$ cat config.mk
export PLATFORM = asap7
export DESIGN_NAME = cluster_ctrl
export DESIGN_NICKNAME = d
export VERILOG_FILES = /design/src/rtl/cluster_ctrl_pkg.sv /design/src/rtl/tlul_pkg.sv /design/src/rtl/cluster_ctrl_core_fsm.sv /design/src/rtl/cluster_ctrl.sv
export SDC_FILE = /design/constraint.sdc
export NUM_CORES = 1
export LEC_CHECK = 0
export BUFFER_PORTS_ARGS = -buffer_cell BUFx2_ASAP7_75t_R
export CORE_MARGIN = 2
export CORE_UTILIZATION = 43
export CORNER = TC
export CTS_CLUSTER_SIZE = 28
export DETAILED_ROUTE_END_ITERATION = 10
export PLACE_DENSITY = 0.71
export SLEW_MARGIN = 15
export SYNTH_ARGS = -nofsm -noshare
export SYNTH_HDL_FRONTEND = slang
export SYNTH_SLANG_ARGS = --single-unit
$ cat constraint.sdc
# times in ps, capacitances in fF
create_clock -name clk_i -period 360 [get_ports clk_i]
set_input_delay 36 -clock clk_i [delete_from_list [all_inputs] [get_ports clk_i]]
set_output_delay 36 -clock clk_i [all_outputs]
set_load 0.5 [all_outputs]
$ cat src/rtl/cluster_ctrl_pkg.sv
// Shared constants and types for the vector-core cluster controller:
// register offsets, per-core state enum and the hard core-count ceiling.
package cluster_ctrl_pkg;

   localparam int NumCoresMax = 8;

   localparam logic [7:0] OffStart     = 8'h00;
   localparam logic [7:0] OffHalt      = 8'h04;
   localparam logic [7:0] OffStatus    = 8'h08;
   localparam logic [7:0] OffIrqState  = 8'h0C;
   localparam logic [7:0] OffIrqEnable = 8'h10;
   // Per-core window: BOOT_ADDR at base+8n, CYCLES at base+8n+4
   localparam logic [7:0] OffCoreBase  = 8'h20;

   typedef enum logic [1:0] {
      CoreIdle    = 2'd0,
      CoreHold    = 2'd1,
      CoreRunning = 2'd2,
      CoreDone    = 2'd3
   } core_state_e;

endpackage

$ cat src/rtl/tlul_pkg.sv
// Minimal TL-UL request/response types used by the register port.
// Field set covers what a single-beat 32-bit register target needs.
package tlul_pkg;

   typedef enum logic [2:0] {
      PutFullData    = 3'h0,
      PutPartialData = 3'h1,
      Get            = 3'h4
   } tl_a_op_e;

   typedef enum logic [2:0] {
      AccessAck     = 3'h0,
      AccessAckData = 3'h1
   } tl_d_op_e;

   typedef struct packed {
      logic        a_valid;
      tl_a_op_e    a_opcode;
      logic [2:0]  a_param;
      logic [1:0]  a_size;
      logic [7:0]  a_source;
      logic [31:0] a_address;
      logic [3:0]  a_mask;
      logic [31:0] a_data;
      logic        d_ready;
   } tl_h2d_t;

   typedef struct packed {
      logic        d_valid;
      tl_d_op_e    d_opcode;
      logic [2:0]  d_param;
      logic [1:0]  d_size;
      logic [7:0]  d_source;
      logic        d_sink;
      logic [31:0] d_data;
      logic        d_error;
      logic        a_ready;
   } tl_d2h_t;

endpackage

$ cat src/rtl/cluster_ctrl_core_fsm.sv
// Per-core sequencer: holds the core in reset for a fixed time after START,
// then counts run cycles until the core signals completion or is halted.
module cluster_ctrl_core_fsm
   import cluster_ctrl_pkg::*;
#(
   parameter int ResetHoldCycles = 16
) (
   input  logic        clk_i,
   input  logic        rst_i,
   input  logic        start_i,
   input  logic        halt_i,
   input  logic        done_i,
   output core_state_e state_o,
   output logic        core_rst_no,
   output logic        done_evt_o,
   output logic [31:0] cycles_o
);

   localparam logic [7:0] HoldLoad = 8'(ResetHoldCycles - 1);

   core_state_e state_reg;
   logic        rst_n_reg;
   logic [7:0]  hold_cnt_reg;
   logic [31:0] cycles_reg;

   always_ff @(posedge clk_i) begin
      if (rst_i) begin
         state_reg    <= CoreIdle;
         rst_n_reg    <= 1'b0;
         hold_cnt_reg <= '0;
         cycles_reg   <= '0;
      end else if (halt_i) begin
         state_reg <= CoreIdle;
         rst_n_reg <= 1'b0;
      end else begin
         case (state_reg)
            CoreIdle, CoreDone: begin
               if (start_i) begin
                  state_reg    <= CoreHold;
                  cycles_reg   <= '0;
                  hold_cnt_reg <= HoldLoad;
               end
            end
            CoreHold: begin
               // Counter runs HoldLoad..0, giving exactly ResetHoldCycles cycles here
               if (hold_cnt_reg == '0) begin
                  state_reg <= CoreRunning;
                  rst_n_reg <= 1'b1;
               end else begin
                  hold_cnt_reg <= hold_cnt_reg - 8'd1;
               end
            end
            CoreRunning: begin
               if (cycles_reg != '1) begin
                  cycles_reg <= cycles_reg + 32'd1;
               end
               if (done_i) begin
                  state_reg <= CoreDone;
                  rst_n_reg <= 1'b0;
               end
            end
            default: begin
               state_reg <= CoreIdle;
               rst_n_reg <= 1'b0;
            end
         endcase
      end
   end

   assign state_o     = state_reg;
   assign core_rst_no = rst_n_reg;
   assign cycles_o    = cycles_reg;
   assign done_evt_o  = (state_reg == CoreRunning) && done_i && !halt_i;

endmodule

$ cat src/rtl/cluster_ctrl.sv
// Cluster controller: TL-UL register target that starts, halts and monitors
// up to eight vector cores and raises a completion interrupt.
module cluster_ctrl
   import cluster_ctrl_pkg::*;
   import tlul_pkg::*;
#(
   parameter int          NumCores        = 2,
   parameter int          ResetHoldCycles = 16,
   parameter logic [31:0] BootAddrDefault = 32'h0
) (
   input  logic                     clk_i,
   input  logic                     rst_i,
   input  tl_h2d_t                  tl_i,
   output tl_d2h_t                  tl_o,
   output logic [NumCores-1:0]      core_rst_no,
   output logic [NumCores-1:0][31:0] boot_addr_o,
   input  logic [NumCores-1:0]      core_done_i,
   output logic                     irq_o
);

   localparam logic [7:0] CoreMask = 8'((16'd1 << NumCores) - 16'd1);

   // Per-core views padded to NumCoresMax so the decoder can index by a 3-bit id
   logic [31:0]            boot_pad   [NumCoresMax];
   logic [31:0]            cycles_pad [NumCoresMax];
   core_state_e            state_pad  [NumCoresMax];
   logic [NumCoresMax-1:0] running_pad;
   logic [NumCoresMax-1:0] done_pad;
   logic [NumCoresMax-1:0] done_evt_pad;

   logic [7:0] irq_state_reg;
   logic [7:0] irq_en_reg;
   logic       irq_reg;

   logic       d_valid_reg;
   tl_d_op_e   d_opcode_reg;
   logic [1:0] d_size_reg;
   logic [7:0] d_source_reg;
   logic [31:0] d_data_reg;
   logic       d_error_reg;

   logic       accept;
   logic       is_get;
   logic       is_put;
   logic [7:0] off;
   logic [7:0] core_off;
   logic [2:0] core_idx;
   logic       per_core_hit;

   logic        req_err;
   logic [31:0] req_rdata;
   logic        wr_start;
   logic        wr_halt;
   logic        wr_irq_state;
   logic        wr_irq_en;
   logic        wr_boot;

   logic [NumCores-1:0] start_vec;
   logic [NumCores-1:0] halt_vec;
   logic [7:0]          w1c_vec;

   logic unused_tl;
   assign unused_tl = ^{tl_i.a_param, tl_i.a_address[31:8]};

   assign accept   = tl_i.a_valid && !d_valid_reg;
   assign is_get   = (tl_i.a_opcode == Get);
   assign is_put   = (tl_i.a_opcode == PutFullData) || (tl_i.a_opcode == PutPartialData);
   assign off      = tl_i.a_address[7:0];
   assign core_off = off - OffCoreBase;
   assign core_idx = core_off[5:3];
   assign per_core_hit = (off >= OffCoreBase) && (core_off[7:6] == 2'b00) &&
                         (core_off[1:0] == 2'b00) && (int'(core_idx) < NumCores);

   always_comb begin
      req_err      = 1'b0;
      req_rdata    = '0;
      wr_start     = 1'b0;
      wr_halt      = 1'b0;
      wr_irq_state = 1'b0;
      wr_irq_en    = 1'b0;
      wr_boot      = 1'b0;
      if (!(is_get || is_put)) begin
         req_err = 1'b1;
      end else if (is_put && (tl_i.a_mask != 4'hF)) begin
         req_err = 1'b1;
      end else if (per_core_hit) begin
         if (!core_off[2]) begin
            if (is_get) begin
               req_rdata = boot_pad[core_idx];
            end else if ((state_pad[core_idx] == CoreHold) ||
                         (state_pad[core_idx] == CoreRunning)) begin
               req_err = 1'b1;
            end else begin
               wr_boot = 1'b1;
            end
         end else if (is_get) begin
            req_rdata = cycles_pad[core_idx];
         end else begin
            req_err = 1'b1;
         end
      end else begin
         case (off)
            OffStart:     wr_start = is_put;
            OffHalt:      wr_halt  = is_put;
            OffStatus: begin
               if (is_get) req_rdata = {16'h0, done_pad, running_pad};
               else        req_err   = 1'b1;
            end
            OffIrqState: begin
               if (is_get) req_rdata    = {24'h0, irq_state_reg};
               else        wr_irq_state = 1'b1;
            end
            OffIrqEnable: begin
               if (is_get) req_rdata = {24'h0, irq_en_reg};
               else        wr_irq_en = 1'b1;
            end
            default:      req_err = 1'b1;
         endcase
      end
   end

   assign start_vec = (accept && wr_start)     ? tl_i.a_data[NumCores-1:0] : '0;
   assign halt_vec  = (accept && wr_halt)      ? tl_i.a_data[NumCores-1:0] : '0;
   assign w1c_vec   = (accept && wr_irq_state) ? tl_i.a_data[7:0]          : '0;

   genvar gi;
   generate
      for (gi = 0; gi < NumCoresMax; gi++) begin : g_core
         if (gi < NumCores) begin : g_on
            logic [31:2] boot_addr_reg;
            logic [31:0] cycles;
            core_state_e state;

            cluster_ctrl_core_fsm #(
               .ResetHoldCycles(ResetHoldCycles)
            ) u_fsm (
               .clk_i      (clk_i),
               .rst_i      (rst_i),
               .start_i    (start_vec[gi]),
               .halt_i     (halt_vec[gi]),
               .done_i     (core_done_i[gi]),
               .state_o    (state),
               .core_rst_no(core_rst_no[gi]),
               .done_evt_o (done_evt_pad[gi]),
               .cycles_o   (cycles)
            );

            always_ff @(posedge clk_i) begin
               if (rst_i) begin
                  boot_addr_reg <= BootAddrDefault[31:2];
               end else if (accept && wr_boot && (core_idx == 3'(gi))) begin
                  boot_addr_reg <= tl_i.a_data[31:2];
               end
            end

            assign boot_addr_o[gi] = {boot_addr_reg, 2'b00};
            assign boot_pad[gi]    = {boot_addr_reg, 2'b00};
            assign cycles_pad[gi]  = cycles;
            assign state_pad[gi]   = state;
            assign running_pad[gi] = (state == CoreRunning);
            assign done_pad[gi]    = (state == CoreDone);
         end else begin : g_off
            assign boot_pad[gi]     = '0;
            assign cycles_pad[gi]   = '0;
            assign state_pad[gi]    = CoreIdle;
            assign running_pad[gi]  = 1'b0;
            assign done_pad[gi]     = 1'b0;
            assign done_evt_pad[gi] = 1'b0;
         end
      end
   endgenerate

   // A completion in the same cycle as a W1C of that bit keeps the bit set
   always_ff @(posedge clk_i) begin
      if (rst_i) begin
         irq_state_reg <= '0;
         irq_en_reg    <= '0;
         irq_reg       <= 1'b0;
      end else begin
         irq_state_reg <= ((irq_state_reg & ~w1c_vec) | done_evt_pad) & CoreMask;
         if (accept && wr_irq_en) begin
            irq_en_reg <= tl_i.a_data[7:0] & CoreMask;
         end
         irq_reg <= |(irq_state_reg & irq_en_reg);
      end
   end

   always_ff @(posedge clk_i) begin
      if (rst_i) begin
         d_valid_reg  <= 1'b0;
         d_opcode_reg <= AccessAck;
         d_size_reg   <= '0;
         d_source_reg <= '0;
         d_data_reg   <= '0;
         d_error_reg  <= 1'b0;
      end else if (accept) begin
         d_valid_reg  <= 1'b1;
         d_opcode_reg <= is_get ? AccessAckData : AccessAck;
         d_size_reg   <= tl_i.a_size;
         d_source_reg <= tl_i.a_source;
         d_data_reg   <= req_err ? 32'h0 : req_rdata;
         d_error_reg  <= req_err;
      end else if (d_valid_reg && tl_i.d_ready) begin
         d_valid_reg <= 1'b0;
      end
   end

   always_comb begin
      tl_o          = '0;
      tl_o.d_valid  = d_valid_reg;
      tl_o.d_opcode = d_opcode_reg;
      tl_o.d_size   = d_size_reg;
      tl_o.d_source = d_source_reg;
      tl_o.d_data   = d_data_reg;
      tl_o.d_error  = d_error_reg;
      tl_o.a_ready  = !d_valid_reg;
   end

   assign irq_o = irq_reg;

endmodule

Yosys cells after proc, flatten, opt, wreduce, memory -nomap -nowiden --
Index checks and enable logic that the tools add are counted.
Operators by class: $add $sub $neg 5, $lt $le $gt $ge 3, eq/ne operators 28, muxes and demuxes 82, bitwise gates (word level) 7, reductions and logical operators 53
Operators by type and width (count):
- 32-bit two-way mux | 15
- 32-bit binary-select mux with 3-bit select | 2
- 32-bit one-hot mux with 2 select lines | 2
- 32-bit by 1-bit adder with 32-bit output (second input constant) | 2
- 32-bit inequality test (second input constant) | 2
- 1-bit two-way mux | 36
- 8-bit two-way mux | 4
- 8-bit one-hot mux with 2 select lines | 2
- 10-bit one-hot mux with 3 select lines | 1
- 2-bit two-way mux | 13
- 8-bit zero test | 3
- 1-bit logical AND | 17
- 8-bit by 4-bit == test with 1-bit output (second input constant) | 2
- 4-bit AND reduction | 4
- 8-bit by 1-bit subtractor with 8-bit output (second input constant) | 2
- 2-bit nonzero test | 7
- 2-bit inequality test (second input constant) | 6
- 2-bit one-hot mux with 3 select lines | 2
- 3-bit AND reduction | 4
- 2-bit == test (second input constant) | 5
- 10-bit two-way mux | 1
- 8-bit by 3-bit == test with 1-bit output (second input constant) | 1
- 8-bit by 5-bit == test with 1-bit output (second input constant) | 1
- 8-bit by 6-bit >= comparator with 1-bit output (second input constant) | 1
- other kinds (22) | 43
Word-level totals: bits in registers 198, input bits 90, output and inout port bits 119, word-level logic and storage cells 197

Logic depth before layout (Yosys ltp) --
Gate-level depths: netlist (run 1).
depth after elaboration 15, gate-level depth with buffers 10

Hierarchy --
A second synthesis (run 1) with hierarchy kept.
Second synthesis, totals: cell total of the unflattened synthesis 1324, area total of the unflattened synthesis 160.628 um2
Modules (own cells, without submodules):
- cluster_ctrl | instances 1, cells an instance 737, area an instance 90.863 um2, sequential area each 32.076 um2
- cluster_ctrl_core_fsm at g_core[1].g_on.u_fsm | instances 1, cells an instance 297, area an instance 35.284 um2, sequential area each 12.539 um2
- cluster_ctrl_core_fsm at g_core[0].g_on.u_fsm | instances 1, cells an instance 290, area an instance 34.482 um2, sequential area each 12.539 um2

Least setup slack after synthesis (run 1) --
Ideal clock, no wire load.
path type reg2reg, from register g_core[0].g_on.u_fsm.cycles_reg[2], to register g_core[0].g_on.u_fsm.cycles_reg[26], data arrival time 350.6 ps, data required time 339.6 ps, setup slack -11.0 ps, stages on the path, launching flop included 9, path buffers 1, period minus slack after synthesis 371.0 ps, path through DFFHQNx1 -> OR5x1 -> OR4x1 -> BUFx3 -> OR4x1 -> OR4x1 -> INVx1 -> AND3x1 -> AO32x1
Between the ends: word-level cells in the longest chain between the ends 3
Ends and longest elaborated chain:
- start, declared | RTL line cluster_ctrl_core_fsm.sv:24 | logic [31:0] cycles_reg;
- start signal, assigned | RTL line cluster_ctrl_core_fsm.sv:55 | cycles_reg <= cycles_reg + 32'd1;
- 32-bit by 1-bit adder with 32-bit output / 32-bit inequality test (equally long branches) | RTL line cluster_ctrl_core_fsm.sv:55, cluster_ctrl_core_fsm.sv:54
- 32-bit two-way mux / 2-bit by 1-bit inequality test with 1-bit output (equally long branches)
- 32-bit one-hot mux with 2 select lines / 4-bit AND reduction (equally long branches)
Parallel ways exist; a longest one is shown, timed or not. The select of a mux whose other input is x is not followed. A chain may end at the register's enable or synchronous reset.

Worst setup path in the final report (run 1) --
from register g_core[0].g_on.u_fsm.cycles_reg[2], to register g_core[0].g_on.u_fsm.cycles_reg[5]
Same word-level chain as after synthesis.

==> impl_metrics.tcl, run 1 <==
set metrics [dict create \
    setup_viol 0 \
    path_depth 8 \
    clk_pin_slew_worst_paths_ps 20 \
    cp_top_family "simple AND/OR/NAND/NOR gates" \
    final_core_util_pct 53.0 \
    drive_above_1_share_pct 41.8 \
    worst_pin_slew_ps 223 \
    nets 1658 \
    cts_buffers 17 \
    initial_core_util_pct 44.1 \
    min_path_type "primary input to register" \
    place.gp.congestion 0.573 \
    grt.busiest_layer "M2" \
    avgRoutedWirePerCell_um 2.26 \
    async_flop_share_pct 0 \
    critPathKind "register to register" \
    dp_cells 1603 \
    crit_end "g_core[0].g_on.u_fsm.cycles_o[5]" \
    grt_pass1_wl_um 5990 \
    combPwrFrac_pct 10.5 \
    crit_fanout 11 \
    arrival_ps 439 \
    grt_overflow_total 0 \
    io_buffers 171 \
    worstSetupEndpointType "register" \
    syn_inst 1291 \
    fin_skew_ps 7.01 \
    p_leak_uw 0.191 \
    synth_area_um2 156 \
    pwr-share-clk_pct 40.8 \
    p_sw_share_pct 25.9 \
    r2r_cells 8 \
    io_pins 209 \
    pre_cts_slack_ps -14.1 \
    critPathRequiredTime_ps 443 \
    synth.top_cell.area_share_pct 36.7 \
    rsz0062_at_grt "no" \
    placed_area_um2 175 \
    ys_ff_latch 196 \
    layout_common_cells "253 x BUFx2, 196 x DFFHQNx1, 186 x INVx1, 145 x OA211x2, 139 x NAND2x1" \
    slowest_stage "OR4x2" \
    cts_sinks 196 \
    ys_types 38 \
    dieArea_um2 531 \
    vias 12605 \
    maxCapViolations 0 \
    final_cell_count_no_fill 1719 \
    h-tree-depth 4 \
    cpPeakStageDelay_ps 58 \
    slew_violations 0 \
    synthTopCellsByArea "DFFHQNx1 37%, OA211x2 11%, NAND2x1 7.8%" \
    cts_tree "built" \
    grt.total_usage_pct 8.63 \
    hold_viol 0 \
    period_needed_ps 357 \
    crit_chain "OR5x1, OR4x2, BUFx6f, OA31x2, OA211x2, AND2x2, AND4x1, OA21x2" \
    worst_slack_ps 3.36 \
    drtIter0Drc 302 \
    drt_pass1_iterations 4 \
    ys_seq_area_share_pct 36.7 \
    post-route-drc-count 0 \
    reg2reg_from "g_core[0].g_on.u_fsm.cycles_o[2]" \
    grt_pass1_vias 11473 \
    n_antenna_cell 0 \
    cts-root-buf "BUFx4" \
    fin_crit_sh_pct 99.1 \
    use_m4_pct 4.27 \
    fmax_ghz 2.80 \
    area_growth_pct 20.1 \
    core-area_um2 353 \
    grt_max_degree 77 \
    ctsLongestPathBuffers 2 \
    pwr-share-seq_pct 48.7 \
    use_m3_pct 16.3 \
    wirelength_um 3890 \
    p_sw_uw 347 \
    design_area_um2 187 \
    critPathLaunch "g_core[0].g_on.u_fsm.cycles_o[2]" \
    crit_buf_inv 1 \
    hpwl_um 2850 \
    largest_register_ffs 64 \
    m2_usage_pct 20.0 \
    vdd_drop_max_mv 3.00 \
    synthFlopType "DFFHQNx1" \
    die_x_um 23.0 \
    status "finished, final reports clean" \
    regToRegSetupSlack_ps 3 \
    insertion_delay_ps 89 \
    yosys_warnings 1 \
    crit_path_start_kind "register" \
    relSlewSlack_pct 30.2 \
    rr_endpoint "g_core[0].g_on.u_fsm.cycles_o[5]" \
    num_rows 69 \
    syn-mean-instance-area_um2 0.121 \
    ant_nets 0 \
    whs_ps 6.55 \
    power_per_cell_area_nw_per_um2 7140 \
    p_int_uw 990 \
    final_common_cell "BUFx2" \
    die_height_um 23.0 \
    fillers 1767 \
    yosys.area.top_type "DFFHQNx1" \
    avgViaCountPerCell 7.33 \
]
-- synth_stat cells (8+ instances only) --
cell        n
OA21x2     36
NAND2x1   139
OR4x1      28
OA211x2   145
AO32x1     16
OAI22x1    31
OAI21x1    32
AOI211x1   13
AOI21x1    24
AND3x1     48
OR5x1      15
BUFx2      97
OR2x2      36
BUFx3       8
AND2x2     45
NOR2x1     51
OR3x1      53
AO21x1     59
INVx1     187
DFFHQNx1  196
-- layer usage --
layer	part of all wire, %	wire [um]
M7	0	0
M6	0	0
M5	1.7	66
M4	14	537
M3	45	1770
M2	39	1520
-- worst min path at each step --
stage / startpoint / endpoint / slack (ps) / cells past startpoint
after global placement: g_core[1].g_on.u_fsm.hold_cnt_reg[7] / g_core[1].g_on.u_fsm.hold_cnt_reg[7] / 54 / 1
after CTS: core_done_i[1] / g_core[1].g_on.u_fsm.state_o[0] / 2 / 4
after floorplan: core_done_i[1] / irq_state_reg[1] / 51 / 1
final: tl_i[0] / d_valid_reg / 7 / 5
after detailed placement: g_core[1].g_on.u_fsm.hold_cnt_reg[7] / g_core[1].g_on.u_fsm.hold_cnt_reg[7] / 54 / 1
after global routing: tl_i[0] / d_valid_reg / 3 / 5
-- timing repair --
action | CTS | global route
pin swaps | 0 | 1
hold endpoints to repair | 82 | 1
hold buffers | 81 | 1
cloned | 0 | 1
endpoints found under the setup margin | 2 | 8
setup buffers | 1 | 0
resized for setup | 0 | 1
-- layout make-up --
cell class / instances / area (um^2) / share of cell area, %
Sequential cell: 196 / 57.2 / 30.5
Clock inverter: 11 / 2.03 / 1.08
Inverter: 187 / 8.21 / 4.39
Multi-Input combinational cell: 803 / 82.7 / 44.2
Tie cell: 10 / 0.437 / 0.234
Timing Repair Buffer: 353 / 28.1 / 15.0
Tap cell: 138 / 4.02 / 2.15
Clock buffer: 21 / 4.43 / 2.37
-- logic make-up after synthesis --
kind of cell	after synthesis	share of synthesized area, %
and+or+nand+nor	434	25.4
AOI/OAI and AO/OA	366	27.4
buffers and inverters	292	10.2
DFF	196	36.7
xor gates and xnor gates	2	0.206
other	1	0.0281
-- per-stage QoR --
stage	setup TNS (ps)	total power [uW]
2_1_floorplan	-11.0	774
3_3_place_gp	-126	801
3_5_place_dp	-199	802
4_1_cts	0	1340
5_1_grt	0	1370
6_report	0	1340
-- worst register-to-register path, delay by kind of cell (launching register included) --
family          cells  stage delay [ps]
simple gates        4              175
compound gates      3               92
flops               1               57
buf+inv             1               27
-- power by group through the flow --
stage	Combinational [uW]	Clock, uW	Sequential (uW)
after floorplan	96.1	0	678
after global placement	124	0	677
after detailed placement	124	0	677
after CTS	140	548	653
after global routing	148	567	651
final	140	545	652
Power figures use the tool's default switching activity.
==> run 2, diff against run 1 <==
--- a/config.mk
+++ b/config.mk
@@ -7,11 +7,11 @@
 export LEC_CHECK = 0
 export BUFFER_PORTS_ARGS = -buffer_cell BUFx2_ASAP7_75t_R
 export CORE_MARGIN = 2
-export CORE_UTILIZATION = 43
+export CORE_UTILIZATION = 45
 export CORNER = TC
 export CTS_CLUSTER_SIZE = 28
 export DETAILED_ROUTE_END_ITERATION = 10
-export PLACE_DENSITY = 0.71
+export PLACE_DENSITY = 0.73
 export SLEW_MARGIN = 15
 export SYNTH_ARGS = -nofsm -noshare
 export SYNTH_HDL_FRONTEND = slang
==> constraint.sdc (replaced) <==
# times in ps, capacitances in fF
create_clock -name clk_i -period 300 [get_ports clk_i]
set_input_delay 30 -clock clk_i [delete_from_list [all_inputs] [get_ports clk_i]]
set_output_delay 30 -clock clk_i [all_outputs]
set_load 0.5 [all_outputs]
==> impl_metrics.tcl, run 2 (synthesized netlist as in run 1, its figures left out) <==
set metrics [dict create \
    cts_sinks 196 \
    post-route-drc-count 0 \
    p_leak_uw 0.242 \
    grt_pass1_vias 12241 \
    num_rows 68 \
    p_int_uw 1290 \
    relSlewSlack_pct 44.8 \
    dieArea_um2 511 \
    avgRoutedWirePerCell_um 2.27 \
    initial_core_util_pct 45.8 \
    final_core_util_pct 61.3 \
    period_needed_ps 343 \
    drt_pass1_iterations 4 \
    pwr-share-clk_pct 42.4 \
    worst_slack_ps -42.7 \
    worst_pin_slew_ps 177 \
    critPathRequiredTime_ps 373 \
    crit_path_start_kind "register" \
    nets 1800 \
    fin_skew_ps 8.11 \
    avgViaCountPerCell 7.31 \
    setup_viol 122 \
    layout_common_cells "254 x BUFx2, 196 x DFFHQNx1, 186 x INVx1, 178 x BUFx3, 145 x OA211x2" \
    largest_register_ffs 64 \
    wl_m4_um 378 \
    hold_viol 0 \
    drive_above_1_share_pct 48.7 \
    drtIter0Drc 318 \
    worstSetupEndpointType "register" \
    fmax_ghz 2.92 \
    wl_m3_um 2210 \
    vias 13592 \
    combPwrFrac_pct 11.6 \
    insertion_delay_ps 90 \
    h-tree-depth 4 \
    cpPeakStageDelay_ps 58 \
    slowest_stage "OR4x2" \
    vdd_drop_max_mv 3.60 \
    grt.total_usage_pct 9.38 \
    dp_cells 1679 \
    crit_chain "OR5x1, OR4x2, BUFx6f, OR4x1, OR3x1, OR3x1, INVx1, AO32x1" \
    fillers 1641 \
    grt_max_degree 67 \
    io_buffers 171 \
    pwr-share-seq_pct 46.0 \
    path_common_cell "OR3x1" \
    hpwl_um 2900 \
    whs_ps 5.94 \
    n_antenna_cell 0 \
    final_cell_count_no_fill 1859 \
    ant_nets 0 \
    power_per_cell_area_nw_per_um2 8170 \
    critPathKind "register to register" \
    p_sw_uw 414 \
    crit_fanout 5 \
    rsz0062_at_grt "yes" \
    p_sw_share_pct 24.3 \
    final_common_cell "BUFx2" \
    wirelength_um 4230 \
    violations "setup timing" \
    maxCapViolations 0 \
    status "complete, but fails checks" \
    grt_overflow_total 0 \
    slew_violations 0 \
    die_height_um 22.6 \
    arrival_ps 416 \
    min_path_type "primary input to register" \
    io_pins 209 \
    cts-root-buf "BUFx4" \
    grt_pass1_wl_um 6260 \
    ctsLongestPathBuffers 2 \
    die_x_um 22.6 \
    cts_tree "built" \
    fin_crit_sh_pct 114 \
    core-area_um2 340 \
    wl_m2_um 1450 \
    area_growth_pct 33.8 \
    cts_buffers 17 \
    place.gp.congestion 0.598 \
    clk_pin_slew_worst_paths_ps 19 \
]
## run 2: area by class of cell
cell class / instances / area [um^2] / area share [%]
Clock buffer: 26 / 5.70 / 2.74
Timing Repair Buffer: 493 / 45.0 / 21.6
Multi-Input combinational cell: 805 / 86.3 / 41.4
Tie cell: 10 / 0.437 / 0.210
Clock inverter: 6 / 1.53 / 0.735
Tap cell: 136 / 3.97 / 1.90
Sequential cell: 196 / 57.2 / 27.4
Inverter: 187 / 8.21 / 3.94
## run 2: worst paths after layout
check / startpoint / cells after the start / to / slack [ps]
setup / recovery: g_core[0].g_on.u_fsm.cycles_o[3] / 8 / g_core[0].g_on.u_fsm.cycles_o[31] / -43
hold / removal: core_done_i[1] / 5 / g_core[1].g_on.u_fsm.core_rst_no / 6
setup reg to reg: g_core[0].g_on.u_fsm.cycles_o[3] / 8 / g_core[0].g_on.u_fsm.cycles_o[31] / -43
hold reg to reg: g_core[1].g_on.u_fsm.hold_cnt_reg[7] / 1 / g_core[1].g_on.u_fsm.hold_cnt_reg[7] / 55
## run 2: critical path, delay by kind of cell (launching register included)
family,cells,cell delay (ps)
DFF,1,55
and+or+nand+nor,5,216
AOI/OAI and AO/OA,1,24
buffers and inverters,2,32
## run 2: repair_timing
action	in CTS	in global routing
hold endpoints to repair	87	1
endpoints found under the setup margin	116	163
resized for setup	47	76
setup buffers	32	17
cloned	9	14
pin swaps	46	60
hold buffers	81	1
## run 2: power by group through the flow
stage / combinational (uW) / sequential [uW] / clock, uW
detailed placement: 162 / 813 / 0
floorplan: 119 / 813 / 0
global placement: 160 / 813 / 0
CTS: 195 / 784 / 726
finish: 197 / 783 / 723
global route: 205 / 782 / 749
## run 2: per-layer routing
metal	vias up	share of wire (%)	track usage (%)
M1	5262	-	-
M2	7283	34	19.6
M3	867	52	20.7
M4	180	8.9	2.12
M5	0	4.3	2.63
M6	0	0	0
M7	-	0	0
## run 2: stage by stage
stage | setup slack, ps | power [uW] | setup TNS (ps) | instance area, um^2
2_1_floorplan | -70.1 | 932 | -1991 | 159
3_3_place_gp | -64.7 | 973 | -5644 | 183
3_5_place_dp | -68.9 | 974 | -5913 | 183
4_1_cts | -41.6 | 1700 | -1929 | 202
5_1_grt | -50.0 | 1740 | -3208 | 208
6_report | -42.7 | 1700 | -2519 | 208
